The PDK used here is IHP SG13G2 with a modified .lib file: the timing, capacitance and power values were changed, while the .lef, .gds and wire RC files are unchanged. All results below are for the modified .lib, and differ from what the original PDK gives.

==> src/rtl/gpio_serial_loader_pkg.sv <==
// Shared definitions for the GPIO pad-configuration serial loader.
// Holds the per-pad word layout, the sequencer state encodings and a state-class helper.
package gpio_serial_loader_pkg;

  localparam int PAD_CTRL_BITS = 10;

  localparam int MGMT_EN  = 0;
  localparam int OE_OVR   = 1;
  localparam int IE       = 2;
  localparam int OE       = 3;
  localparam int SCHMITT  = 4;
  localparam int SLEW     = 5;
  localparam int PD       = 6;
  localparam int PU       = 7;
  localparam int DRIVE_LO = 8;
  localparam int DRIVE_HI = 9;

  typedef enum logic [2:0] {
    IDLE       = 3'd0,
    SHIFT_LO   = 3'd1,
    SHIFT_HI   = 3'd2,
    LOAD_SETUP = 3'd3,
    LOAD_HI    = 3'd4,
    FINISH     = 3'd5
  } loader_state_e;

  // States whose duration is measured by the phase timer
  function automatic logic timed_state(input loader_state_e s);
    case (s)
      SHIFT_LO, SHIFT_HI, LOAD_SETUP, LOAD_HI: timed_state = 1'b1;
      default:                                 timed_state = 1'b0;
    endcase
  endfunction

endpackage

==> src/rtl/gpio_serial_phase_tmr.sv <==
// Phase timer: counts CLK_DIV cycles per serial phase and flags the last cycle of each phase.
// Held at zero while clr is high so every timed state starts with a full phase.
module gpio_serial_phase_tmr #(
  parameter int CLK_DIV = 2
) (
  input  logic clk,
  input  logic resetn,
  input  logic clr,
  output logic phase_end
);

  localparam int PW = $clog2(CLK_DIV + 1);
  localparam logic [PW-1:0] LAST_CNT = PW'(CLK_DIV - 1);

  logic [PW-1:0] cnt_r;

  assign phase_end = !clr && (cnt_r == LAST_CNT);

  // Phase cycle counter, restarting at every phase boundary
  always_ff @(posedge clk) begin
    if (!resetn) begin
      cnt_r <= {PW{1'b0}};
    end else if (clr || phase_end) begin
      cnt_r <= {PW{1'b0}};
    end else begin
      cnt_r <= cnt_r + PW'(1);
    end
  end

endmodule

==> src/rtl/gpio_serial_loader.sv <==
// Sequencer that snapshots the per-pad config words, shifts them MSB-first down the
// gpio_control_block chain, then pulses serial_load so every block latches its word.
module gpio_serial_loader
  import gpio_serial_loader_pkg::*;
#(
  parameter int NUM_GPIO = 19,
  parameter int CLK_DIV  = 2
) (
  input  logic                              clk,
  input  logic                              resetn,
  input  logic [NUM_GPIO*PAD_CTRL_BITS-1:0] cfg_words,
  input  logic                              start,
  output logic                              busy,
  output logic                              done,
  output logic                              serial_clock,
  output logic                              serial_load,
  output logic                              serial_resetn,
  output logic                              serial_data_out
);

  localparam int N_BITS = NUM_GPIO * PAD_CTRL_BITS;
  localparam int BW     = $clog2(N_BITS + 1);
  localparam logic [BW-1:0] LAST_BIT = BW'(N_BITS - 1);

  loader_state_e     state_r;
  logic [N_BITS-1:0] shift_r;
  logic [BW-1:0]     bits_left_r;
  logic              phase_end_s;
  logic              phase_clr_s;

  assign phase_clr_s = !timed_state(state_r);

  gpio_serial_phase_tmr #(
    .CLK_DIV (CLK_DIV)
  ) u_phase_tmr (
    .clk       (clk),
    .resetn    (resetn),
    .clr       (phase_clr_s),
    .phase_end (phase_end_s)
  );

  // Transfer sequencer; outputs are set on the edge that enters each state
  always_ff @(posedge clk) begin
    if (!resetn) begin
      state_r         <= IDLE;
      shift_r         <= {N_BITS{1'b0}};
      bits_left_r     <= {BW{1'b0}};
      busy            <= 1'b0;
      done            <= 1'b0;
      serial_clock    <= 1'b0;
      serial_load     <= 1'b0;
      serial_data_out <= 1'b0;
      serial_resetn   <= 1'b0;
    end else begin
      serial_resetn <= 1'b1;
      done          <= 1'b0;
      case (state_r)
        IDLE: begin
          // The first bit goes out directly; the rest of the snapshot waits pre-shifted
          if (start) begin
            shift_r         <= {cfg_words[N_BITS-2:0], 1'b0};
            serial_data_out <= cfg_words[N_BITS-1];
            bits_left_r     <= LAST_BIT;
            busy            <= 1'b1;
            state_r         <= SHIFT_LO;
          end
        end
        SHIFT_LO: begin
          if (phase_end_s) begin
            serial_clock <= 1'b1;
            state_r      <= SHIFT_HI;
          end
        end
        SHIFT_HI: begin
          if (phase_end_s) begin
            serial_clock <= 1'b0;
            if (bits_left_r == {BW{1'b0}}) begin
              serial_data_out <= 1'b0;
              state_r         <= LOAD_SETUP;
            end else begin
              bits_left_r     <= bits_left_r - BW'(1);
              serial_data_out <= shift_r[N_BITS-1];
              shift_r         <= {shift_r[N_BITS-2:0], 1'b0};
              state_r         <= SHIFT_LO;
            end
          end
        end
        LOAD_SETUP: begin
          if (phase_end_s) begin
            serial_load <= 1'b1;
            state_r     <= LOAD_HI;
          end
        end
        LOAD_HI: begin
          if (phase_end_s) begin
            serial_load <= 1'b0;
            busy        <= 1'b0;
            done        <= 1'b1;
            state_r     <= FINISH;
          end
        end
        FINISH: begin
          state_r <= IDLE;
        end
        default: begin
          busy            <= 1'b0;
          serial_clock    <= 1'b0;
          serial_load     <= 1'b0;
          serial_data_out <= 1'b0;
          state_r         <= IDLE;
        end
      endcase
    end
  end

endmodule

==> config.mk <==
export PLATFORM = ihp-sg13g2
export DESIGN_NAME = gpio_serial_loader
export DESIGN_NICKNAME = d
export VERILOG_FILES = /design/src/rtl/gpio_serial_loader_pkg.sv /design/src/rtl/gpio_serial_phase_tmr.sv /design/src/rtl/gpio_serial_loader.sv
export SDC_FILE = /design/constraint.sdc
export NUM_CORES = 1
export LEC_CHECK = 0
export BUFFER_PORTS_ARGS = -buffer_cell sg13g2_buf_1
export CAP_MARGIN = 0
export CORE_MARGIN = 20
export CORE_UTILIZATION = 31
export CTS_CLUSTER_SIZE = 7
export DETAILED_ROUTE_END_ITERATION = 16
export GPL_ROUTABILITY_DRIVEN = 0
export GPL_TIMING_DRIVEN = 0
export LIB_FILES = /design/modified/sg13g2_stdcell_typ_1p20V_25C.lib
export PLACE_DENSITY_LB_ADDON = 0.15
export SLEW_MARGIN = 20
export SYNTH_ARGS = -nofsm -noshare
export SYNTH_HDL_FRONTEND = slang
export SYNTH_SLANG_ARGS = --single-unit
==> constraint.sdc <==
create_clock -name clk -period 1.05 [get_ports clk]
set_input_delay 0.105 -clock clk [delete_from_list [all_inputs] [get_ports clk]]
set_output_delay 0.105 -clock clk [all_outputs]
set_load 0.005 [all_outputs]
==> ihp-sg13g2_excerpts/config.mk <==
# Some lines of ihp-sg13g2/config.mk
# The design's config.mk overrides what is set with ?=.
export DONT_USE_CELLS += \
sg13g2_lgcp_1 \
sg13g2_sighold \
sg13g2_slgcp_1 \
sg13g2_dfrbp_2
export IO_PLACER_V ?= Metal2
export IO_PLACER_H ?= Metal3
export MIN_ROUTING_LAYER    ?= Metal2
export MAX_ROUTING_LAYER    ?= Metal5
==> ihp-sg13g2_excerpts/tech.lef <==
# Some lines of ihp-sg13g2/lef/sg13g2_tech.lef
LAYER Metal2
  TYPE ROUTING ;
  DIRECTION VERTICAL ;
  PITCH 0.48 ;
  WIDTH 0.20 ;
END Metal2
LAYER Metal3
  TYPE ROUTING ;
  DIRECTION HORIZONTAL ;
  PITCH 0.42 ;
  WIDTH 0.20 ;
END Metal3
LAYER Metal4
  TYPE ROUTING ;
  DIRECTION VERTICAL ;
  PITCH 0.48 ;
  WIDTH 0.20 ;
END Metal4
LAYER Metal5
  TYPE ROUTING ;
  DIRECTION HORIZONTAL ;
  PITCH 0.42 ;
  WIDTH 0.20 ;
END Metal5
# Some lines of ihp-sg13g2/lef/sg13g2_stdcell.lef
SITE CoreSite
  CLASS CORE ;
  SIZE 0.48 BY 3.78 ;
END CoreSite
==> ihp-sg13g2_excerpts/setRC.tcl <==
# Some lines of ihp-sg13g2/setRC.tcl
# Resistance in kohm and capacitance in pF, per um of wire. Final timing uses extracted values instead.
set_layer_rc -layer Metal2 -resistance 2.53519E-03 -capacitance 1.69121E-04
set_layer_rc -layer Metal3 -resistance 1.54329E-03 -capacitance 1.82832E-04
set_layer_rc -layer Metal4 -resistance 6.31424E-04 -capacitance 1.66454E-04
set_layer_rc -layer Metal5 -resistance 6.84051E-04 -capacitance 8.57431E-05
set_wire_rc -signal -resistance 2.07259E-03 -capacitance 1.73072E-04
set_wire_rc -clock -resistance 2.48603E-03 -capacitance 1.44812E-04
==> ihp-sg13g2_excerpts/modified/cells.lib <==
/* modified .lib: these are not the original PDK's values */
/* An excerpt, not the whole library; the values are the modified ones that the flow read. It holds,
   for a selection of cell families, the type with the most instances after synthesis of run 1. Some
   cells of the worst setup path after synthesis of run 1 are included. Some of that path's arcs
   have their delay table, with only the index points near the path's slews and loads. Where several
   tables fit an arc's edges, the slowest sets its delay; tables that set no delay on this path are
   left out. Further tables are examples, with their first few index points only. Everything else is
   left out. */
/* /design/modified/sg13g2_stdcell_typ_1p20V_25C.lib (modified) */
library (sg13g2_stdcell_typ_1p20V_25C) {
  delay_model : table_lookup;
  capacitive_load_unit (1,pf);
  leakage_power_unit : "1pW";
  time_unit : "1ns";
  voltage_unit : "1V";
  nom_voltage : 1.2;
  power_lut_template (POWER_7x7ds1) {
    variable_1 : input_transition_time;
    variable_2 : total_output_net_capacitance;
  }
  lu_table_template (TIMING_DELAY_7x7ds1) {
    variable_1 : input_net_transition;
    variable_2 : total_output_net_capacitance;
  }
  power_lut_template (passive_POWER_7x1ds1) {
    variable_1 : input_transition_time;
  }
  cell (sg13g2_a21o_1) {
    area : 12.7008;
    pin (X) {
      direction : "output";
      function : "((A1*A2)+B1)";
      max_capacitance : 0.3;
      timing () {
        related_pin : "B1";
        timing_sense : positive_unate;
        timing_type : combinational;
        when : "(A1 * !A2)";
        cell_fall (TIMING_DELAY_7x7ds1) {
          index_1 ("0.0186, 0.0966, 0.174");
          index_2 ("0.001, 0.0234, 0.039");
          values ( \
            "0.091943, 0.157848, 0.194515", \
            "0.125001, 0.191286, 0.228277", \
            "0.149081, 0.216915, 0.254103" \
          );
        }
      }
    }
    pin (A1) {
      direction : "input";
      capacitance : 0.00296216;
    }
    pin (A2) {
      direction : "input";
      capacitance : 0.00306;
    }
    pin (B1) {
      direction : "input";
      capacitance : 0.00286848;
    }
  }
  cell (sg13g2_a21oi_1) {
    area : 9.072;
    cell_leakage_power : 206.059;
    pin (Y) {
      direction : "output";
      function : "!((A1*A2)+B1)";
      max_capacitance : 0.3;
    }
    pin (A1) {
      direction : "input";
      capacitance : 0.00328517;
    }
    pin (A2) {
      direction : "input";
      capacitance : 0.00332394;
    }
    pin (B1) {
      direction : "input";
      capacitance : 0.00313734;
    }
  }
  cell (sg13g2_and2_1) {
    area : 9.072;
    cell_leakage_power : 352.282;
    pin (X) {
      direction : "output";
      function : "(A*B)";
      max_capacitance : 0.3;
      timing () {
        related_pin : "A";
        timing_sense : positive_unate;
        timing_type : combinational;
        cell_rise (TIMING_DELAY_7x7ds1) {
          index_1 ("0.0186, 0.0966, 0.174");
          index_2 ("0.001, 0.0234");
          values ( \
            "0.051712, 0.105364", \
            "0.07682, 0.131231", \
            "0.0932966, 0.148352" \
          );
        }
      }
    }
    pin (A) {
      direction : "input";
      capacitance : 0.00221203;
    }
    pin (B) {
      direction : "input";
      capacitance : 0.00220642;
    }
  }
  cell (sg13g2_buf_1) {
    area : 7.2576;
    cell_leakage_power : 183.126;
    pin (X) {
      direction : "output";
      function : "A";
      max_capacitance : 0.3;
    }
    pin (A) {
      direction : "input";
      capacitance : 0.00185598;
    }
  }
  cell (sg13g2_buf_4) {
    area : 14.5152;
    pin (X) {
      direction : "output";
      function : "A";
      max_capacitance : 1.2;
      timing () {
        related_pin : "A";
        timing_sense : positive_unate;
        timing_type : combinational;
        cell_fall (TIMING_DELAY_7x7ds1) {
          index_1 ("0.0186, 0.0966, 0.174");
          index_2 ("0.001, 0.0936, 0.156");
          values ( \
            "0.0387157, 0.0785205, 0.100477", \
            "0.061904, 0.102334, 0.124387", \
            "0.0772055, 0.118929, 0.140963" \
          );
        }
      }
    }
    pin (A) {
      direction : "input";
      capacitance : 0.00303576;
    }
  }
  cell (sg13g2_buf_8) {
    area : 23.5872;
    pin (X) {
      direction : "output";
      function : "A";
      max_capacitance : 2.4;
      timing () {
        related_pin : "A";
        timing_sense : positive_unate;
        timing_type : combinational;
        cell_fall (TIMING_DELAY_7x7ds1) {
          index_1 ("0.0186, 0.0966");
          index_2 ("0.001, 0.1872");
          values ( \
            "0.0390853, 0.0797221", \
            "0.0621228, 0.10351" \
          );
        }
      }
    }
    pin (A) {
      direction : "input";
      capacitance : 0.00702394;
    }
  }
  cell (sg13g2_dfrbpq_1) {
    area : 48.9888;
    cell_leakage_power : 1454.97;
    pin (Q) {
      direction : "output";
      function : "IQ";
      max_capacitance : 0.3;
      timing () {
        related_pin : "CLK";
        timing_sense : non_unate;
        timing_type : rising_edge;
        cell_fall (TIMING_DELAY_7x7ds1) {
          index_1 ("0.0186, 0.0966");
          index_2 ("0.001, 0.0234, 0.039");
          values ( \
            "0.0833139, 0.112924, 0.131615", \
            "0.103623, 0.133301, 0.152066" \
          );
        }
      }
    }
    pin (CLK) {
      direction : "input";
      capacitance : 0.00293586;
      internal_power () {
        rise_power (passive_POWER_7x1ds1) {
          index_1 ("0.0186, 0.0966");
          values ( \
            "0.00872697, 0.0084218" \
          );
        }
      }
    }
    pin (D) {
      direction : "input";
      capacitance : 0.0015048;
    }
    pin (RESET_B) {
      direction : "input";
      capacitance : 0.00539186;
    }
    ff (IQ,IQN) {
      clear : "RESET_B'";
      clocked_on : "CLK";
      next_state : "D";
    }
  }
  cell (sg13g2_inv_1) {
    area : 5.4432;
    cell_leakage_power : 93.8748;
    pin (Y) {
      direction : "output";
      function : "!(A)";
      max_capacitance : 0.3;
      timing () {
        related_pin : "A";
        timing_sense : negative_unate;
        timing_type : combinational;
        cell_rise (TIMING_DELAY_7x7ds1) {
          index_1 ("0.0186, 0.0966");
          index_2 ("0.001, 0.0234, 0.039");
          values ( \
            "0.0123388, 0.0509381, 0.0768822", \
            "0.0239, 0.0764274, 0.103405" \
          );
        }
      }
    }
    pin (A) {
      direction : "input";
      capacitance : 0.00338359;
    }
  }
  cell (sg13g2_mux2_1) {
    area : 18.144;
    cell_leakage_power : 539.482;
    pin (X) {
      direction : "output";
      function : "(!S*A0)+(S*A1)";
      max_capacitance : 0.3;
      timing () {
        related_pin : "A0";
        timing_sense : positive_unate;
        timing_type : combinational;
        cell_rise (TIMING_DELAY_7x7ds1) {
          index_1 ("0.0186, 0.0966, 0.174");
          index_2 ("0.001, 0.0234");
          values ( \
            "0.0443246, 0.0839456", \
            "0.0642493, 0.104057", \
            "0.0778078, 0.118117" \
          );
        }
      }
      internal_power () {
        related_pin : "S";
        rise_power (POWER_7x7ds1) {
          index_1 ("0.0186, 0.0966");
          index_2 ("0.001, 0.0234");
          values ( \
            "0.00998445, 0.0104031", \
            "0.00988397, 0.0102814" \
          );
        }
      }
    }
    pin (A0) {
      direction : "input";
      capacitance : 0.00300299;
    }
    pin (A1) {
      direction : "input";
      capacitance : 0.00311538;
    }
    pin (S) {
      direction : "input";
      capacitance : 0.00545433;
    }
  }
  cell (sg13g2_nand3b_1) {
    area : 12.7008;
    cell_leakage_power : 293.262;
    pin (Y) {
      direction : "output";
      function : "!(!A_N*B*C)";
      max_capacitance : 0.3;
      timing () {
        related_pin : "A_N";
        timing_sense : positive_unate;
        timing_type : combinational;
        cell_rise (TIMING_DELAY_7x7ds1) {
          index_1 ("0.0186, 0.0966, 0.174");
          index_2 ("0.001, 0.0234, 0.039");
          values ( \
            "0.0444754, 0.096795, 0.131894", \
            "0.0715611, 0.124393, 0.159611", \
            "0.0887622, 0.141953, 0.177217" \
          );
        }
      }
    }
    pin (A_N) {
      direction : "input";
      capacitance : 0.00188918;
    }
    pin (B) {
      direction : "input";
      capacitance : 0.00252713;
    }
    pin (C) {
      direction : "input";
      capacitance : 0.00254136;
    }
  }
  cell (sg13g2_nor2_1) {
    area : 7.2576;
    cell_leakage_power : 203.163;
    pin (Y) {
      direction : "output";
      function : "!(A+B)";
      max_capacitance : 0.3;
      timing () {
        related_pin : "A";
        timing_sense : negative_unate;
        timing_type : combinational;
        cell_rise (TIMING_DELAY_7x7ds1) {
          index_1 ("0.0186, 0.0966, 0.174");
          index_2 ("0.001, 0.0234, 0.039");
          values ( \
            "0.0440453, 0.181563, 0.275831", \
            "0.0688911, 0.214242, 0.308827", \
            "0.0823914, 0.242756, 0.338547" \
          );
        }
      }
      internal_power () {
        related_pin : "B";
        rise_power (POWER_7x7ds1) {
          index_1 ("0.0186, 0.0966");
          index_2 ("0.001, 0.0234");
          values ( \
            "0.00223291, 0.00265055", \
            "0.00214952, 0.00239736" \
          );
        }
      }
    }
    pin (A) {
      direction : "input";
      capacitance : 0.00377044;
    }
    pin (B) {
      direction : "input";
      capacitance : 0.00361963;
    }
  }
  cell (sg13g2_o21ai_1) {
    area : 9.072;
    cell_leakage_power : 335.596;
    pin (Y) {
      direction : "output";
      function : "!((A1+A2)*B1)";
      max_capacitance : 0.3;
      timing () {
        related_pin : "A1";
        timing_sense : negative_unate;
        timing_type : combinational;
        cell_rise (TIMING_DELAY_7x7ds1) {
          index_1 ("0.0186, 0.0966, 0.174");
          index_2 ("0.001, 0.0234, 0.039");
          values ( \
            "0.0655047, 0.219154, 0.324364", \
            "0.0934413, 0.250911, 0.356399", \
            "0.111606, 0.27809, 0.383963" \
          );
        }
      }
    }
    pin (A1) {
      direction : "input";
      capacitance : 0.00310183;
    }
    pin (A2) {
      direction : "input";
      capacitance : 0.00307335;
    }
    pin (B1) {
      direction : "input";
      capacitance : 0.00295286;
    }
  }
  cell (sg13g2_or2_1) {
    area : 9.072;
    cell_leakage_power : 220.598;
    pin (X) {
      direction : "output";
      function : "(A+B)";
      max_capacitance : 0.3;
      timing () {
        related_pin : "A";
        timing_sense : positive_unate;
        timing_type : combinational;
        cell_fall (TIMING_DELAY_7x7ds1) {
          index_1 ("0.0186, 0.0966, 0.174");
          index_2 ("0.001, 0.0234");
          values ( \
            "0.0649098, 0.110163", \
            "0.0854616, 0.131291", \
            "0.0998165, 0.146824" \
          );
        }
      }
    }
    pin (A) {
      direction : "input";
      capacitance : 0.00212313;
    }
    pin (B) {
      direction : "input";
      capacitance : 0.00197552;
    }
  }
  cell (sg13g2_tiehi) {
    area : 7.2576;
    cell_leakage_power : 83.0345;
    pin (L_HI) {
      direction : "output";
      function : "1";
    }
  }
  cell (sg13g2_xor2_1) {
    area : 14.5152;
    cell_leakage_power : 275.377;
    pin (X) {
      direction : "output";
      function : "(A^B)";
      max_capacitance : 0.3;
      timing () {
        related_pin : "A";
        timing_sense : non_unate;
        timing_type : combinational;
        cell_rise (TIMING_DELAY_7x7ds1) {
          index_1 ("0.0186, 0.0966, 0.174");
          index_2 ("0.001, 0.0234");
          values ( \
            "0.0581389, 0.18876", \
            "0.0864662, 0.221529", \
            "0.103801, 0.249114" \
          );
        }
      }
    }
    pin (A) {
      direction : "input";
      capacitance : 0.00499838;
    }
    pin (B) {
      direction : "input";
      capacitance : 0.00446798;
    }
  }
}
Results with the modified .lib:
Word level (Yosys, flattened, before mapping)
Cells that the tools add are included.
{"block": "classes", "n_eq_ne": 12, "n_mux": 28, "bitwise_logic": 5, "n_reduce_logical": 19, "multipliers": 0, "n_lt_le_gt_ge": 0, "addsub": 2, "shifts": 0, "div_mod_pow": 0}
{"op": "190-bit two-way mux", "count": 3}
{"op": "190-bit case mux with 2 select lines", "count": 1}
{"op": "8-bit two-way mux", "count": 3}
{"op": "4-bit OR reduction", "count": 5}
{"op": "8-bit case mux with 2 select lines", "count": 1}
{"op": "3-bit two-way mux", "count": 5}
{"op": "3-bit case mux with 5 select lines", "count": 1}
{"op": "1-bit case mux with 3 select lines", "count": 4}
{"op": "3-bit AND reduction", "count": 4}
{"op": "1-bit two-way mux", "count": 9}
{"op": "8-bit zero test", "count": 1}
{"op": "2-bit by 1-bit inequality test with 1-bit output, second input constant", "count": 4}
{"op": "8-bit by 1-bit subtractor with 8-bit output, second input constant", "count": 1}
{"op": "3-bit by 2-bit == test with 1-bit output, second input constant", "count": 2}
{"op": "3-bit == test, second input constant", "count": 2}
{"op": "1-bit NOT", "count": 5}
{"op": "5-bit AND reduction", "count": 1}
{"op": "2-bit inequality test, second input constant", "count": 2}
{"op": "4-bit AND reduction", "count": 1}
{"op": "3-bit by 1-bit == test with 1-bit output, second input constant", "count": 1}
{"op": "3-bit zero test", "count": 1}
{"op": "2-bit by 1-bit adder with 2-bit output, second input constant", "count": 1}
{"op": "2-bit by 1-bit == test with 1-bit output, second input constant", "count": 1}
{"op": "2-bit two-way mux", "count": 1}
{"op": "other kinds (6)", "count": 6}
{"block": "totals", "latchBits": 0, "inputBits": 193, "register_bits": 209, "mem_bits_ro": 0, "ram_bits": 0, "out_inout_bits": 6, "memories": 0, "elab_cells": 76}

Longest topological paths before layout
Gate-level depths: netlist of run 1.
{"block": "logic_depth", "word_depth": 6, "depth_mapped": 11, "mapped_depth_nobuf": 5}

By module
From an unflattened synthesis of run 1, not the netlist that was laid out.
{"block": "hier_totals", "cells_unflattened": 1417, "area_unflattened_um2": 23514.4}
{"module": "gpio_serial_loader", "seq_area_each_um2": 10091.7, "n_inst": 1, "area_each_um2": 23351.1, "cells_per_inst": 1408}
{"module": "gpio_serial_phase_tmr", "seq_area_each_um2": 98.0, "n_inst": 1, "area_each_um2": 163.3, "cells_per_inst": 9}

Worst setup path before layout of run 1
No wires, ideal clock.
{"block": "synth_timing", "path_type": "reg-to-reg", "startpoint": "register state_r[2]", "endpoint": "register shift_r[146]", "required_ns": 0.981, "setup_ns": 0.069, "synth_period_minus_slack_ns": 0.840, "setup_slack_ns": 0.210, "path_stages_with_launch": 12, "path_buffers": 6, "arrival_time_ns": 0.770, "cell_sequence": "dfrbpq_1 -> buf_4 -> or2_1 -> buf_4 -> a21o_1 -> buf_4 -> a21o_1 -> buf_8 -> buf_16 -> buf_16 -> nor2_1 -> nor3_2"}
{"block": "synth_via", "elab_chain_cells": 6, "word_cells_on_any_way": 14, "cone_classes": "eq/ne (7); mux (2); reduce/logical (5)"}
{"element": "start, declared", "line_no": "gpio_serial_loader.sv:25", "rtl": "loader_state_e state_r;"}
{"element": "start signal, assigned", "line_no": "gpio_serial_loader.sv:45", "rtl": "state_r <= IDLE;"}
{"element": "start signal, assigned", "line_no": "gpio_serial_loader.sv:65", "rtl": "state_r <= SHIFT_LO;"}
{"element": "start signal, assigned", "line_no": "gpio_serial_loader.sv:71", "rtl": "state_r <= SHIFT_HI;"}
{"element": "3-bit == test, or another cell as far along", "line_no": "gpio_serial_loader_pkg.sv:29", "rtl": "case (s)"}
{"element": "4-bit OR reduction", "line_no": "gpio_serial_loader_pkg.sv:29"}
{"element": "1-bit two-way mux", "line_no": "gpio_serial_loader_pkg.sv:29"}
{"element": "1-bit logical AND", "line_no": "gpio_serial_phase_tmr.sv:17", "rtl": "assign phase_end = !clr && (cnt_r == LAST_CNT);"}
{"element": "2-bit by 1-bit inequality test with 1-bit output (no source line)"}
{"element": "4-bit AND reduction (no source line)"}
{"element": "end signal, assigned", "line_no": "gpio_serial_loader.sv:46", "rtl": "shift_r <= {N_BITS{1'b0}};"}
{"element": "end signal, assigned", "line_no": "gpio_serial_loader.sv:61", "rtl": "shift_r <= {cfg_words[N_BITS-2:0], 1'b0};"}
{"element": "end signal, assigned", "line_no": "gpio_serial_loader.sv:83", "rtl": "shift_r <= {shift_r[N_BITS-2:0], 1'b0};"}
{"element": "end, declared", "line_no": "gpio_serial_loader.sv:26", "rtl": "logic [N_BITS-1:0] shift_r;"}
Parallel ways exist; a longest one is shown, timed or not.
A chain may end at the register's enable or synchronous reset.

Final worst setup path of run 1
{"block": "layout_timing", "startpoint": "register state_r[0]", "endpoint": "register bits_left_r[3]"}
{"block": "layout_via", "elab_chain_cells": 6, "word_cells_on_any_way": 14, "cone_classes": "eq/ne (7); mux (2); reduce/logical (5)"}
{"element": "3-bit == test, or another cell as far along", "line_no": "gpio_serial_loader_pkg.sv:29"}
{"element": "4-bit OR reduction", "line_no": "gpio_serial_loader_pkg.sv:29"}
{"element": "1-bit two-way mux", "line_no": "gpio_serial_loader_pkg.sv:29"}
{"element": "1-bit logical AND", "line_no": "gpio_serial_phase_tmr.sv:17"}
{"element": "2-bit by 1-bit inequality test with 1-bit output (no source line)"}
{"element": "4-bit AND reduction (no source line)"}
{"element": "end signal, assigned", "line_no": "gpio_serial_loader.sv:47", "rtl": "bits_left_r <= {BW{1'b0}};"}
{"element": "end signal, assigned", "line_no": "gpio_serial_loader.sv:81", "rtl": "bits_left_r <= bits_left_r - BW'(1);"}
{"element": "end, declared", "line_no": "gpio_serial_loader.sv:27", "rtl": "logic [BW-1:0] bits_left_r;"}
Parallel ways exist; a longest one is shown, timed or not.

Use of the excerpt's cells after synthesis of run 1
{"cell": "nor2_1", "count": 287, "total_area_um2": 2082.9}
{"cell": "dfrbpq_1", "count": 208, "total_area_um2": 10189.7}
{"cell": "mux2_1", "count": 188, "total_area_um2": 3411.1}
{"cell": "buf_1", "count": 41, "total_area_um2": 297.6}
{"cell": "buf_8", "count": 23, "total_area_um2": 542.5}
{"cell": "buf_4", "count": 15, "total_area_um2": 217.7}
{"cell": "a21oi_1", "count": 13, "total_area_um2": 117.9}
{"cell": "o21ai_1", "count": 11, "total_area_um2": 99.8}
{"cell": "inv_1", "count": 8, "total_area_um2": 43.5}
{"cell": "or2_1", "count": 6, "total_area_um2": 54.4}
{"cell": "nand3b_1", "count": 5, "total_area_um2": 63.5}
{"cell": "and2_1", "count": 4, "total_area_um2": 36.3}
{"cell": "a21o_1", "count": 3, "total_area_um2": 38.1}
{"cell": "xor2_1", "count": 1, "total_area_um2": 14.5}
{"cell": "tiehi", "count": 1, "total_area_um2": 7.3}
{"cell": "types not in the excerpt (15)", "count": 342, "total_area_um2": 4612.1}
{"cell": "all cells", "count": 1156, "total_area_um2": 21828.9}

Worst setup path after synthesis of run 1, arc by arc
No wires, ideal clock.
{"block": "synth_path_start", "path_type": "reg-to-reg", "launch_clock_arrival_ns": 0.0000}
{"cell": "dfrbpq_1", "arc": "CLK to Q", "edge_in_out": "rise to fall", "input_transition_ns": 0.0000, "output_load_pF": 0.0029, "cell_delay_ns": 0.0810}
{"cell": "buf_4", "arc": "A to X", "edge_in_out": "fall to fall", "input_transition_ns": 0.0108, "output_load_pF": 0.0179, "cell_delay_ns": 0.0436}
{"cell": "or2_1", "arc": "A to X", "edge_in_out": "fall to fall", "input_transition_ns": 0.0176, "output_load_pF": 0.0029, "cell_delay_ns": 0.0685}
{"cell": "buf_4", "arc": "A to X", "edge_in_out": "fall to fall", "input_transition_ns": 0.0194, "output_load_pF": 0.0175, "cell_delay_ns": 0.0460}
{"cell": "a21o_1", "arc": "B1 to X", "edge_in_out": "fall to fall", "input_transition_ns": 0.0176, "output_load_pF": 0.0029, "cell_delay_ns": 0.0971}
{"cell": "buf_4", "arc": "A to X", "edge_in_out": "fall to fall", "input_transition_ns": 0.0280, "output_load_pF": 0.0147, "cell_delay_ns": 0.0474}
{"cell": "a21o_1", "arc": "B1 to X", "edge_in_out": "fall to fall", "input_transition_ns": 0.0165, "output_load_pF": 0.0069, "cell_delay_ns": 0.1084}
{"cell": "buf_8", "arc": "A to X", "edge_in_out": "fall to fall", "input_transition_ns": 0.0397, "output_load_pF": 0.0826, "cell_delay_ns": 0.0632}
{"cell": "buf_16", "arc": "A to X", "edge_in_out": "fall to fall", "input_transition_ns": 0.0288, "output_load_pF": 0.0475, "cell_delay_ns": 0.0473}
{"cell": "buf_16", "arc": "A to X", "edge_in_out": "fall to fall", "input_transition_ns": 0.0156, "output_load_pF": 0.0587, "cell_delay_ns": 0.0446}
{"cell": "nor2_1", "arc": "A to Y", "edge_in_out": "fall to rise", "input_transition_ns": 0.0166, "output_load_pF": 0.0071, "cell_delay_ns": 0.0809}
{"cell": "nor3_2", "arc": "C to Y", "edge_in_out": "rise to fall", "input_transition_ns": 0.0807, "output_load_pF": 0.0015, "cell_delay_ns": 0.0418}
{"block": "synth_path_end", "arrival_time_ns": 0.7700, "required_ns": 0.9805, "setup_slack_ns": 0.2105}

Results with the modified .lib:
==> results of run 1 <==
[area by class of cell]
type	instances	area, um^2	share of cell area, %
Multi-Input combinational cell	842	10200	35.8
Sequential cell	208	10200	35.8
Timing Repair Buffer	338	3260	11.5
Clock buffer	41	1660	5.84
Buffer	93	1610	5.66
Tie cell	208	1510	5.30
Inverter	8	45.4	0.159
Clock inverter	1	7.26	0.0255
[per-layer routing]
| layer | routed length, um | GRT usage (%) |
|---|---|---|
| Metal3 | 21400 | 11.0 |
| Metal2 | 25200 | 15.7 |
| Metal5 | 0 | 0 |
| Metal4 | 297 | 0.0275 |
[worst max-delay path, delay by kind of cell, from the launching register on]
family | cells | cell delay, ns
AOI/OAI and AO/OA | 1 | 0.07
and+or+nand+nor | 3 | 0.25
DFF | 1 | 0.09
buffers and inverters | 13 | 0.54
[cells by family (layout without fill, tap and decap cells)]
logic type | Yosys count | count (layout) | synth area share (%)
buf+inv | 105 | 481 | 7.95
mux | 188 | 188 | 15.6
xor+xnor | 1 | 1 | 0.0665
other cells | 1 | 208 | 0.0332
flops | 208 | 208 | 46.7
simple gates | 618 | 618 | 28.0
compound gates | 35 | 35 | 1.64
[stage by stage]
stage | instances | setup slack [ns] | TNS, ns | instance area (um^2)
final | 1739 | 0.0255 | 0 | 28500
after global placement | 1561 | 0.0442 | 0 | 24800
after global routing | 1739 | -0.0406 | -0.354 | 28500
after floorplan | 1363 | 0.210 | 0 | 23300
after CTS | 1716 | -0.0541 | -0.0568 | 27600
after detailed placement | 1647 | -0.806 | -93.05 | 25400
[worst min-delay path by stage]
stage | endpoint | slack, ns | cells past startpoint
after detailed placement | u_phase_tmr.cnt_r[1] | 0.17 | 1
after global placement | u_phase_tmr.cnt_r[1] | 0.17 | 1
after global routing | serial_resetn | 0.04 | 1
final | serial_resetn | 0.06 | 1
after floorplan | serial_resetn | 0.12 | 0
after CTS | serial_resetn | 0.04 | 1
[timing repair]
item / 4_1_cts / 5_1_grt
gates resized for setup: 84 / 130
pin swaps: 15 / 76
setup buffers: 32 / 33
hold endpoints to repair: 0 / 0
setup endpoints to repair: 194 / 174
[cell usage after synthesis (2+ instances only)]
| master | count |
|---|---|
| nor2_2 | 107 |
| nand2b_1 | 4 |
| and2_1 | 4 |
| o21ai_1 | 11 |
| nand2_1 | 4 |
| or2_1 | 6 |
| buf_1 | 41 |
| buf_16 | 13 |
| a21oi_1 | 13 |
| buf_2 | 5 |
| nand3b_1 | 5 |
| nor2_1 | 287 |
| inv_1 | 8 |
| a22oi_1 | 4 |
| a21o_1 | 3 |
| nor3_2 | 111 |
| mux2_1 | 188 |
| a221oi_1 | 4 |
| buf_4 | 15 |
| buf_8 | 23 |
| dfrbpq_1 | 208 |
| nor3_1 | 83 |
| nand3_1 | 2 |
[state kept, by name (all words and copies together), names as in the netlist]
signal             flops
done                   1
serial_resetn          1
serial_clock           1
serial_load            1
u_phase_tmr.cnt_r      2
state_r                3
serial_data_out        1
busy                   1
bits_left_r            8
shift_r              189
[where the power goes]
part	internal, mW	switching [mW]	total, mW
clock	4.47	2.55	7.02
sequential	9.26	0.284	9.54
combinational	1.65	1.64	3.29
total	15.4	4.48	19.9
==> flow_summary_export.csv, run 1 <==
group,metric,value,unit
timing,whs,0.0603,ns
synth,synth_seq_cells,208,
place,port_buffers,198,
setup_path,cpPeakStageDelay,0.10,ns
global_route,first_global_vias,10100,
routing,drtIter0Drc,291,
min_path,min_path_type,"primary input to flop",
synth,yosysTopAreaCell,"dfrbpq_1",
cts,htree_levels,3,
setup_path,startpoint,"state_r[0]",
routing,via_per_inst,5.22,
floorplan,rows,69,
timing,worst-slew-pin-transition,0.206,ns
setup_path,cp-start-kind,"flop",
synth,yosysSeqAreaShare,46.7,%
global_route,grt_overflow,0,
routing,firstDrtPassIters,4,
place,hpwl,36.0,mm
cts,cts_tree,"done",
synth,yosysWarningCount,1,
setup_path,end_kind,"flop",
cts,cts_buffers,39,
layout,fillers,4272,
power,ir_drop,10.7,mV
setup_path,path_cells,"buf_8 > or2_1 > buf_8 > nor3_2 > buf_2 > buf_1 > buf_1 > buf_1 > buf_1 > buf_1 > buf_1 > buf_1 > buf_1 > buf_1 > buf_1 > and2_1 > a221oi_1",
timing,slew_violations,0,
timing,setup_viol,0,
routing,antenna_left,0,
routing,wl_per_cell,27.0,um
timing,relSlewSlack,91.8,%
cts,clk_pin_slew,0.02,ns
layout,final_cell_mix,"buf_1, nor2_1, tiehi, dfrbpq_1, mux2_1",
setup_path,crit_required,1.14,ns
setup_path,critical_path_arrival,1.11,ns
synth,yosysTopAreaCellShare,46.7,%
setup_path,crit_type,"flop to flop",
timing,period_minus_slack,1.02,ns
synth,syn_area,0.0218,mm^2
setup_path,crit_end,"bits_left_r[3]",
power,p_per_area,697,mW/mm^2
setup_path,cpMaxStageDelayCell,"nor3_2",
floorplan,core_region_area,0.0691,mm^2
layout,area_growth,30.6,%
power,finalPower,19.9,mW
global_route,grt_pass1_wl,71.1,mm
synth,postSynthAreaPerCell,18.9,um^2
cts,clockBufferDepth,3,
global_route,grt_max_degree,9,
routing,vias,9072,
timing,drv_fanout,0,
setup_path,reg2reg_from,"state_r[0]",
synth,synthCells,1156,
routing,routed_wl,46.9,mm
setup_path,r2r_setup_slack,0.03,ns
timing,hold_viol_final,0,
floorplan,die_w,305,um
floorplan,die_h,305,um
floorplan,nWellTaps,0,
layout,final_nets,1931,
floorplan,design.die.area,0.0932,mm^2
layout,n_antenna_cell,0,
setup_path,reg2reg_to,"bits_left_r[3]",
timing,fin_skew,0.00520,ns
floorplan,start_util,31.6,%
routing,drcViolationCount,0,
global_route,antenna_found_initial,0,
setup_path,crit_top_cell,"buf_1",
timing,fmax,976,MHz
timing,rsz0062_at_grt,"true",
synth,yosys.cell_types.count,30,
synth,synthTopCellsByArea,"dfrbpq_1, mux2_1, nor2_1, nor3_2, nor2_2",
cts,clock-root-buffer,"buf_8",
layout,drive_gt1_share,25.9,%
cts,clock-sinks,208,
cts,clkLatencyLatePin,0.17,ns
global_route,grt_usage,6.57,%
setup_path,reg2reg_depth,17,
synth,ys.flop_type,"dfrbpq_1",
layout,final_common_cell,"buf_1",
layout,fin_util,41.2,%
min_path,min_from,"resetn",
floorplan,pin_count,199,
run_status,status,"finished clean",
setup_path,crit_fanout,4,
power,p_leak,4190,nW
timing,fin_crit_sh,97.6,%
cts,ctsHoldBuffers,0,
job,cap_violations,0,
(Power assumes the default switching activity.)
==> run 2, diff against run 1 <==
--- a/config.mk
+++ b/config.mk
@@ -7,6 +7,7 @@
 export LEC_CHECK = 0
 export BUFFER_PORTS_ARGS = -buffer_cell sg13g2_buf_1
 export CAP_MARGIN = 0
+export CORE_ASPECT_RATIO = 0.9
 export CORE_MARGIN = 20
 export CORE_UTILIZATION = 31
 export CTS_CLUSTER_SIZE = 7
==> constraint.sdc (replaced) <==
create_clock -name clk -period 1.3 [get_ports clk]
set_input_delay 0.13 -clock clk [delete_from_list [all_inputs] [get_ports clk]]
set_output_delay 0.13 -clock clk [all_outputs]
set_load 0.005 [all_outputs]
Results with the modified .lib:
==> run 2 against run 1 <==
Non-clock buffer count is 49 lower. Worst hold slack better by 0.031 ns. Global-route usage is 0.28 points lower. Die area hardly changed. Via count is 2.6% lower. Critical path type unchanged. Critical endpoint is now shift_r[146]. Largest cell class is now sequential cells. Largest power group unchanged.
==> flow_summary_export.csv, run 2 (synthesized netlist as in run 1, its figures left out) <==
group,metric,value,unit
power,p_clk_share,38.0,%
routing,routed_wl,44.8,mm
timing,rsz0062_at_grt,"true",
routing,vias,8833,
timing,drv_fanout,0,
routing,via_per_inst,5.23,
setup_path,reg2reg_to,"shift_r[146]",
min_path,hold_path_depth,1,
timing,whs,0.0913,ns
cts,clock-sinks,208,
timing,fin_crit_sh,95.4,%
global_route,grt_overflow,0,
timing,fmax,806,MHz
place,dp_cells,1647,
power,combPwrFrac,14.6,%
setup_path,cp-start-kind,"flop",
layout,largest_reg_flops,189,
timing,worst-slew-pin-transition,0.193,ns
layout,drive_gt1_share,20.1,%
setup_path,critical_path_arrival,1.31,ns
setup_path,end_kind,"flop",
layout,area_growth,25.4,%
floorplan,core_region_area,0.0686,mm^2
power,p_per_area,592,mW/mm^2
setup_path,reg2reg_from,"state_r[1]",
floorplan,start_util,31.8,%
setup_path,reg2reg_depth,14,
job,cap_violations,0,
cts,clk_pin_slew,0.01,ns
layout,n_antenna_cell,0,
floorplan,die_w,320,um
place,port_buffers,198,
setup_path,crit_buf_inv,9,
layout,fin_util,39.9,%
cts,cts_buffers,39,
routing,wl_per_cell,26.5,um
min_path,min_from,"resetn",
cts,clockBufferDepth,3,
global_route,grt_usage,6.28,%
run_status,status,"finished clean",
min_path,hold_end,"serial_resetn",
routing,antenna_left,0,
floorplan,pin_count,199,
cts,clock-root-buffer,"buf_16",
timing,hold_viol_final,0,
layout,fin_cells,1690,
global_route,antenna_found_initial,0,
floorplan,rows,65,
min_path,min_path_type,"primary input to flop",
timing,relSlewSlack,92.3,%
global_route,grt_max_degree,9,
layout,final_nets,1882,
power,ir_drop,9.75,mV
setup_path,crit_family,"buffers and inverters",
power,p_switching,3.55,mW
place,hpwl,35.3,mm
setup_path,crit_required,1.37,ns
layout,final_cell_mix,"buf_1, nor2_1, dfrbpq_1, tiehi, mux2_1",
timing,period_minus_slack,1.24,ns
timing,setup_viol,0,
layout,top_regs,"shift_r (189), bits_left_r (8), state_r (3)",
setup_path,crit_type,"flop to flop",
floorplan,nWellTaps,0,
layout,final_common_cell,"buf_1",
floorplan,die_h,292,um
setup_path,path_cells,"buf_8 > buf_1 > nand3b_1 > a21o_1 > buf_4 > a21o_1 > buf_8 > buf_4 > buf_16 > buf_2 > buf_16 > buf_2 > nor2_1 > nor3_2",
timing,slew_violations,0,
setup_path,cpMaxStageDelayCell,"a21o_1",
power,p_leak,4220,nW
cts,htree_levels,3,
global_route,grt_pass1_wl,68.6,mm
setup_path,r2r_setup_slack,0.06,ns
routing,wl_metal2,23.4,mm
power,seqPwrFrac,47.4,%
power,p_int,12.6,mW
global_route,first_global_vias,10100,
floorplan,design.die.area,0.0933,mm^2
layout,largest-register,"shift_r",
timing,fin_skew,0.00418,ns
routing,drtIter0Drc,301,
cts,clkLatencyLatePin,0.14,ns
setup_path,crit_fanout,8,
cts,ctsHoldBuffers,0,
routing,drcViolationCount,0,
cts,cts_tree,"done",
power,switching_share,21.9,%
routing,route.metal4.wl,198,um
routing,metal3_length,21.2,mm
setup_path,cpPeakStageDelay,0.12,ns
routing,firstDrtPassIters,4,
## run 2: changes by cell type in the layout (fill, tap and decap cells not counted), moves of 8 or more
cell	previous run	this run
nor3_2	125	111
nor2_2	162	108
nor3_1	69	83
buf_1	317	304
buf_8	44	24
nor2_1	232	286
buf_2	25	17
## run 2: area by class of cell
type                       count  area, um^2
fill                        4252       41300
timing repair buffer         285        2170
buffer                        97        1690
sequential                   208       10200
inverter                       8        43.5
clock buffer                  41        1860
tie                          208        1510
clock inverter                 1        7.26
multi-input combinational    842        9900
## run 2: routing by layer
| layer | GRT usage [%] | up-vias | part of all wire [%] |
|---|---|---|---|
| Metal1 | - | 4915 | - |
| Metal3 | 11.1 | 33 | 47 |
| Metal4 | 0.0138 | 0 | 0.44 |
| Metal5 | 0 | - | 0 |
| Metal2 | 14.4 | 3885 | 52 |
## run 2: how the worst max path moves through the flow
stage | startpoint | endpoint | slack (ns) | cells past startpoint
after floorplan | state_r[2] | shift_r[146] | 0.46 | 11
after CTS | state_r[1] | shift_r[91] | 0.009 | 14
after global placement | bits_left_r[0] | shift_r[99] | 0.30 | 10
after detailed placement | state_r[1] | shift_r[140] | -0.56 | 13
after global routing | state_r[1] | shift_r[146] | -0.01 | 14
final | state_r[1] | shift_r[146] | 0.06 | 14
## run 2: what timing repair did
item	4_1_cts	5_1_grt
setup endpoints to repair	168	117
pin swaps	1	0
resized for setup	20	14
hold endpoints to repair	0	0
setup buffers	1	0
## run 2: per-stage QoR
stage | power [mW] | setup TNS (ns) | worst slack [ns] | cell area, um^2
floorplan | 9.45 | 0 | 0.460 | 23300
global placement | 9.96 | 0 | 0.304 | 24800
detailed placement | 10.1 | -47.33 | -0.564 | 25400
CTS | 16.4 | 0 | 0.00904 | 27300
global route | 16.9 | -0.0341 | -0.0119 | 27400
finish | 16.2 | 0 | 0.0592 | 27400
## run 2: power by group through the flow
| stage | Sequential [mW] | Clock (mW) | Combinational (mW) |
|---|---|---|---|
| 2_1_floorplan | 7.65 | 0 | 1.80 |
| 3_3_place_gp | 7.70 | 0 | 2.26 |
| 3_5_place_dp | 7.72 | 0 | 2.35 |
| 4_1_cts | 7.69 | 6.31 | 2.37 |
| 5_1_grt | 7.72 | 6.55 | 2.61 |
| 6_report | 7.68 | 6.16 | 2.36 |
==> run 3, diff against run 2 <==
--- a/config.mk
+++ b/config.mk
@@ -6,7 +6,7 @@
 export NUM_CORES = 1
 export LEC_CHECK = 0
 export BUFFER_PORTS_ARGS = -buffer_cell sg13g2_buf_1
-export CAP_MARGIN = 0
+export CAP_MARGIN = 40
 export CORE_ASPECT_RATIO = 0.9
 export CORE_MARGIN = 20
 export CORE_UTILIZATION = 31
@@ -19,4 +19,5 @@
 export SLEW_MARGIN = 20
 export SYNTH_ARGS = -nofsm -noshare
 export SYNTH_HDL_FRONTEND = slang
+export SYNTH_HIERARCHICAL = 1
 export SYNTH_SLANG_ARGS = --single-unit
==> constraint.sdc (replaced) <==
create_clock -name clk -period 1.6 [get_ports clk]
set_input_delay 0.16 -clock clk [delete_from_list [all_inputs] [get_ports clk]]
set_output_delay 0.16 -clock clk [all_outputs]
set_load 0.005 [all_outputs]
Results with the modified .lib:
==> run 3 against run 2 <==
Area after synthesis grew 7.7%. Synthesized cell count is 23% higher. Maximum frequency down 15%. Clock-buffer cell count is the same. First-iteration DRC count up 35%. Via count up 30%. Cell count is 19% higher. Sequential share of layout area down 2.6 points. Clock power decreased by 19%. Worst hold slack lost 0.0067 ns. Critical endpoint is now shift_r[158]. Largest power group unchanged. Highest routed layer is now Metal5.
==> flow_summary_export.csv, run 3 <==
group,metric,value,unit
run_status,status,"finished clean",
global_route,grt_usage,7.32,%
floorplan,start_util,31.6,%
setup_path,crit_fanout,8,
setup_path,path_cells,"buf_2 > buf_1 > inv_1 > xnor2_1 > nor3_1 > buf_1 > mux2_1 > and2_1 > buf_4 > nand2_2 > buf_8 > buf_16 > buf_2 > buf_8 > buf_1 > mux2_1",
job,cap_violations,0,
power,switching_share,24.2,%
synth,postSynthAreaPerCell,16.6,um^2
setup_path,crit_type,"flop to flop",
routing,wl_metal2,29.0,mm
min_path,min_path_type,"primary input to flop",
place,port_buffers,198,
cts,cts_buffers,39,
layout,final_nets,2205,
cts,post_cts_resized,0,
synth,syn_area,0.0235,mm^2
timing,fmax,689,MHz
floorplan,design.die.area,0.0995,mm^2
power,p_clk_share,34.5,%
routing,drtIter0Drc,407,
routing,route.metal4.wl,836,um
floorplan,rows,68,
routing,vias,11500,
routing,antenna_left,0,
synth,synthTopCellsByArea,"dfrbpq_1, mux2_1, o21ai_1, and2_1, a21oi_1",
floorplan,core_region_area,0.0745,mm^2
cts,clock-root-buffer,"buf_16",
global_route,antenna_found_initial,0,
synth,yosysTopAreaCell,"dfrbpq_1",
power,seqPwrFrac,44.1,%
layout,drive_gt1_share,5.27,%
layout,largest_reg_flops,189,
power,p_leak,4530,nW
cts,clockBufferDepth,3,
routing,metal3_length,26.5,mm
synth,ys.flop_type,"dfrbpq_1",
timing,slew_violations,0,
floorplan,die_h,301,um
timing,worst-slew-pin-transition,0.246,ns
layout,final_common_cell,"buf_1",
routing,firstDrtPassIters,4,
timing,fin_crit_sh,90.7,%
setup_path,critical_path_arrival,1.53,ns
power,ir_drop,18.4,mV
synth,yosysSeqAreaShare,43.3,%
cts,clock-sinks,208,
global_route,first_global_vias,12500,
timing,drv_fanout,0,
layout,area_growth,25.1,%
synth,yosys.cell_types.count,34,
layout,top_regs,"shift_r (189), bits_left_r (8), state_r (3)",
cts,clkLatencyLatePin,0.15,ns
synth,yosysTopAreaCellShare,43.3,%
timing,fin_skew,0.00443,ns
power,p_per_area,495,mW/mm^2
power,finalPower,14.5,mW
timing,relSlewSlack,90.2,%
setup_path,cpMaxStageDelayCell,"xnor2_1",
layout,n_antenna_cell,0,
synth,yosysMostFrequentCell,"dfrbpq_1",
global_route,grt_max_degree,11,
setup_path,end_kind,"flop",
timing,setup_viol,0,
routing,routed_wl,56.4,mm
synth,ys_top_cells_by_count,"dfrbpq_1, o21ai_1, and2_1",
floorplan,die_w,330,um
layout,final_cell_mix,"buf_1, dfrbpq_1, tiehi, o21ai_1, and2_1",
timing,rsz0062_at_grt,"false",
timing,fin_tns_setup,0,ns
global_route,grt_pass1_wl,85.9,mm
synth,yosysWarningCount,4,
place,hpwl,44.1,mm
layout,largest-register,"shift_r",
cts,cts_tree,"done",
routing,via_per_inst,5.71,
cts,htree_levels,3,
floorplan,nWellTaps,0,
synth,synthCells,1417,
power,p_int,11.0,mW
power,combPwrFrac,21.5,%
setup_path,cp-start-kind,"flop",
cts,clk_pin_slew,0.01,ns
floorplan,pin_count,199,
cts,ctsHoldBuffers,0,
setup_path,cpPeakStageDelay,0.13,ns
synth,synth_seq_cells,208,
power,p_switching,3.52,mW
cts,postCtsSetupRepairBufs,0,
routing,drcViolationCount,0,
global_route,grt_overflow,0,
setup_path,crit_required,1.68,ns
timing,hold_viol_final,0,
routing,wl_per_cell,28.0,um
setup_path,crit_top_cell,"buf_1",
timing,period_minus_slack,1.45,ns
-- run 3: critical path: cells and delay by family, from the launching register on --
| family | cells | cell delay, ns |
|---|---|---|
| and+or+nand+nor | 3 | 0.21 |
| muxes | 2 | 0.18 |
| DFF | 1 | 0.10 |
| xor gates and xnor gates | 1 | 0.13 |
| buffers and inverters | 10 | 0.76 |
-- run 3: layout make-up --
| cell class | count | area [um^2] |
|---|---|---|
| Tie cell | 208 | 1510 |
| Multi-Input combinational cell | 1035 | 11200 |
| Timing Repair Buffer | 348 | 2530 |
| Buffer | 161 | 2050 |
| Inverter | 11 | 59.9 |
| Clock inverter | 1 | 7.26 |
| Fill cell | 4765 | 45100 |
| Sequential cell | 208 | 10200 |
| Clock buffer | 41 | 1860 |
-- run 3: per-stage QoR --
step	hold slack (ns)	instance area, um^2	utilization (%)	cells	setup slack, ns
after CTS	0.0549	29400	39.4	2010	0.0536
after floorplan	0.154	25000	-	1623	0.600
after global placement	0.160	26400	35.5	1821	0.337
after detailed placement	0.164	27500	36.9	1968	0.0679
after global routing	0.0631	29400	39.5	2013	0.0256
final	0.0847	29400	39.5	2013	0.148
-- run 3: cells by family after synthesis --
group                  Yosys count  synth area share, %
buffers and inverters          172                 8.97
AND/OR/NAND/NOR                436                 17.0
multiplexers                   189                 14.6
AO/OA/AOI/OAI                  409                 16.0
XOR/XNOR                         1               0.0617
other                            2               0.0617
flip-flops                     208                 43.3
-- run 3: metal layers --
layer / global-route usage (%) / up-vias / part of all wire (%)
Metal1: - / 6151 / -
Metal2: 17.0 / 5215 / 51
Metal3: 12.7 / 121 / 47
Metal4: 0.0473 / 2 / 1.5
Metal5: 0 / - / 0.011
-- run 3: path summary, 6_finish.rpt --
path | start | endpoint | slack [ns] | cells after the start
min | resetn | serial_resetn | 0.08 | 1
min reg2reg | u_phase_tmr/cnt_r[0] | u_phase_tmr/cnt_r[1] | 0.17 | 1
max reg2reg | state_r[2] | shift_r[158] | 0.15 | 16
max | state_r[2] | shift_r[158] | 0.15 | 16
-- run 3: power groups by stage --
| stage | registers, mW | clock network [mW] | logic, mW |
|---|---|---|---|
| final | 6.41 | 5.01 | 3.12 |
| after global placement | 6.42 | 0 | 2.94 |
| after floorplan | 6.37 | 0 | 2.25 |
| after global routing | 6.45 | 5.34 | 3.43 |
| after CTS | 6.41 | 5.11 | 3.14 |
| after detailed placement | 6.44 | 0 | 3.12 |
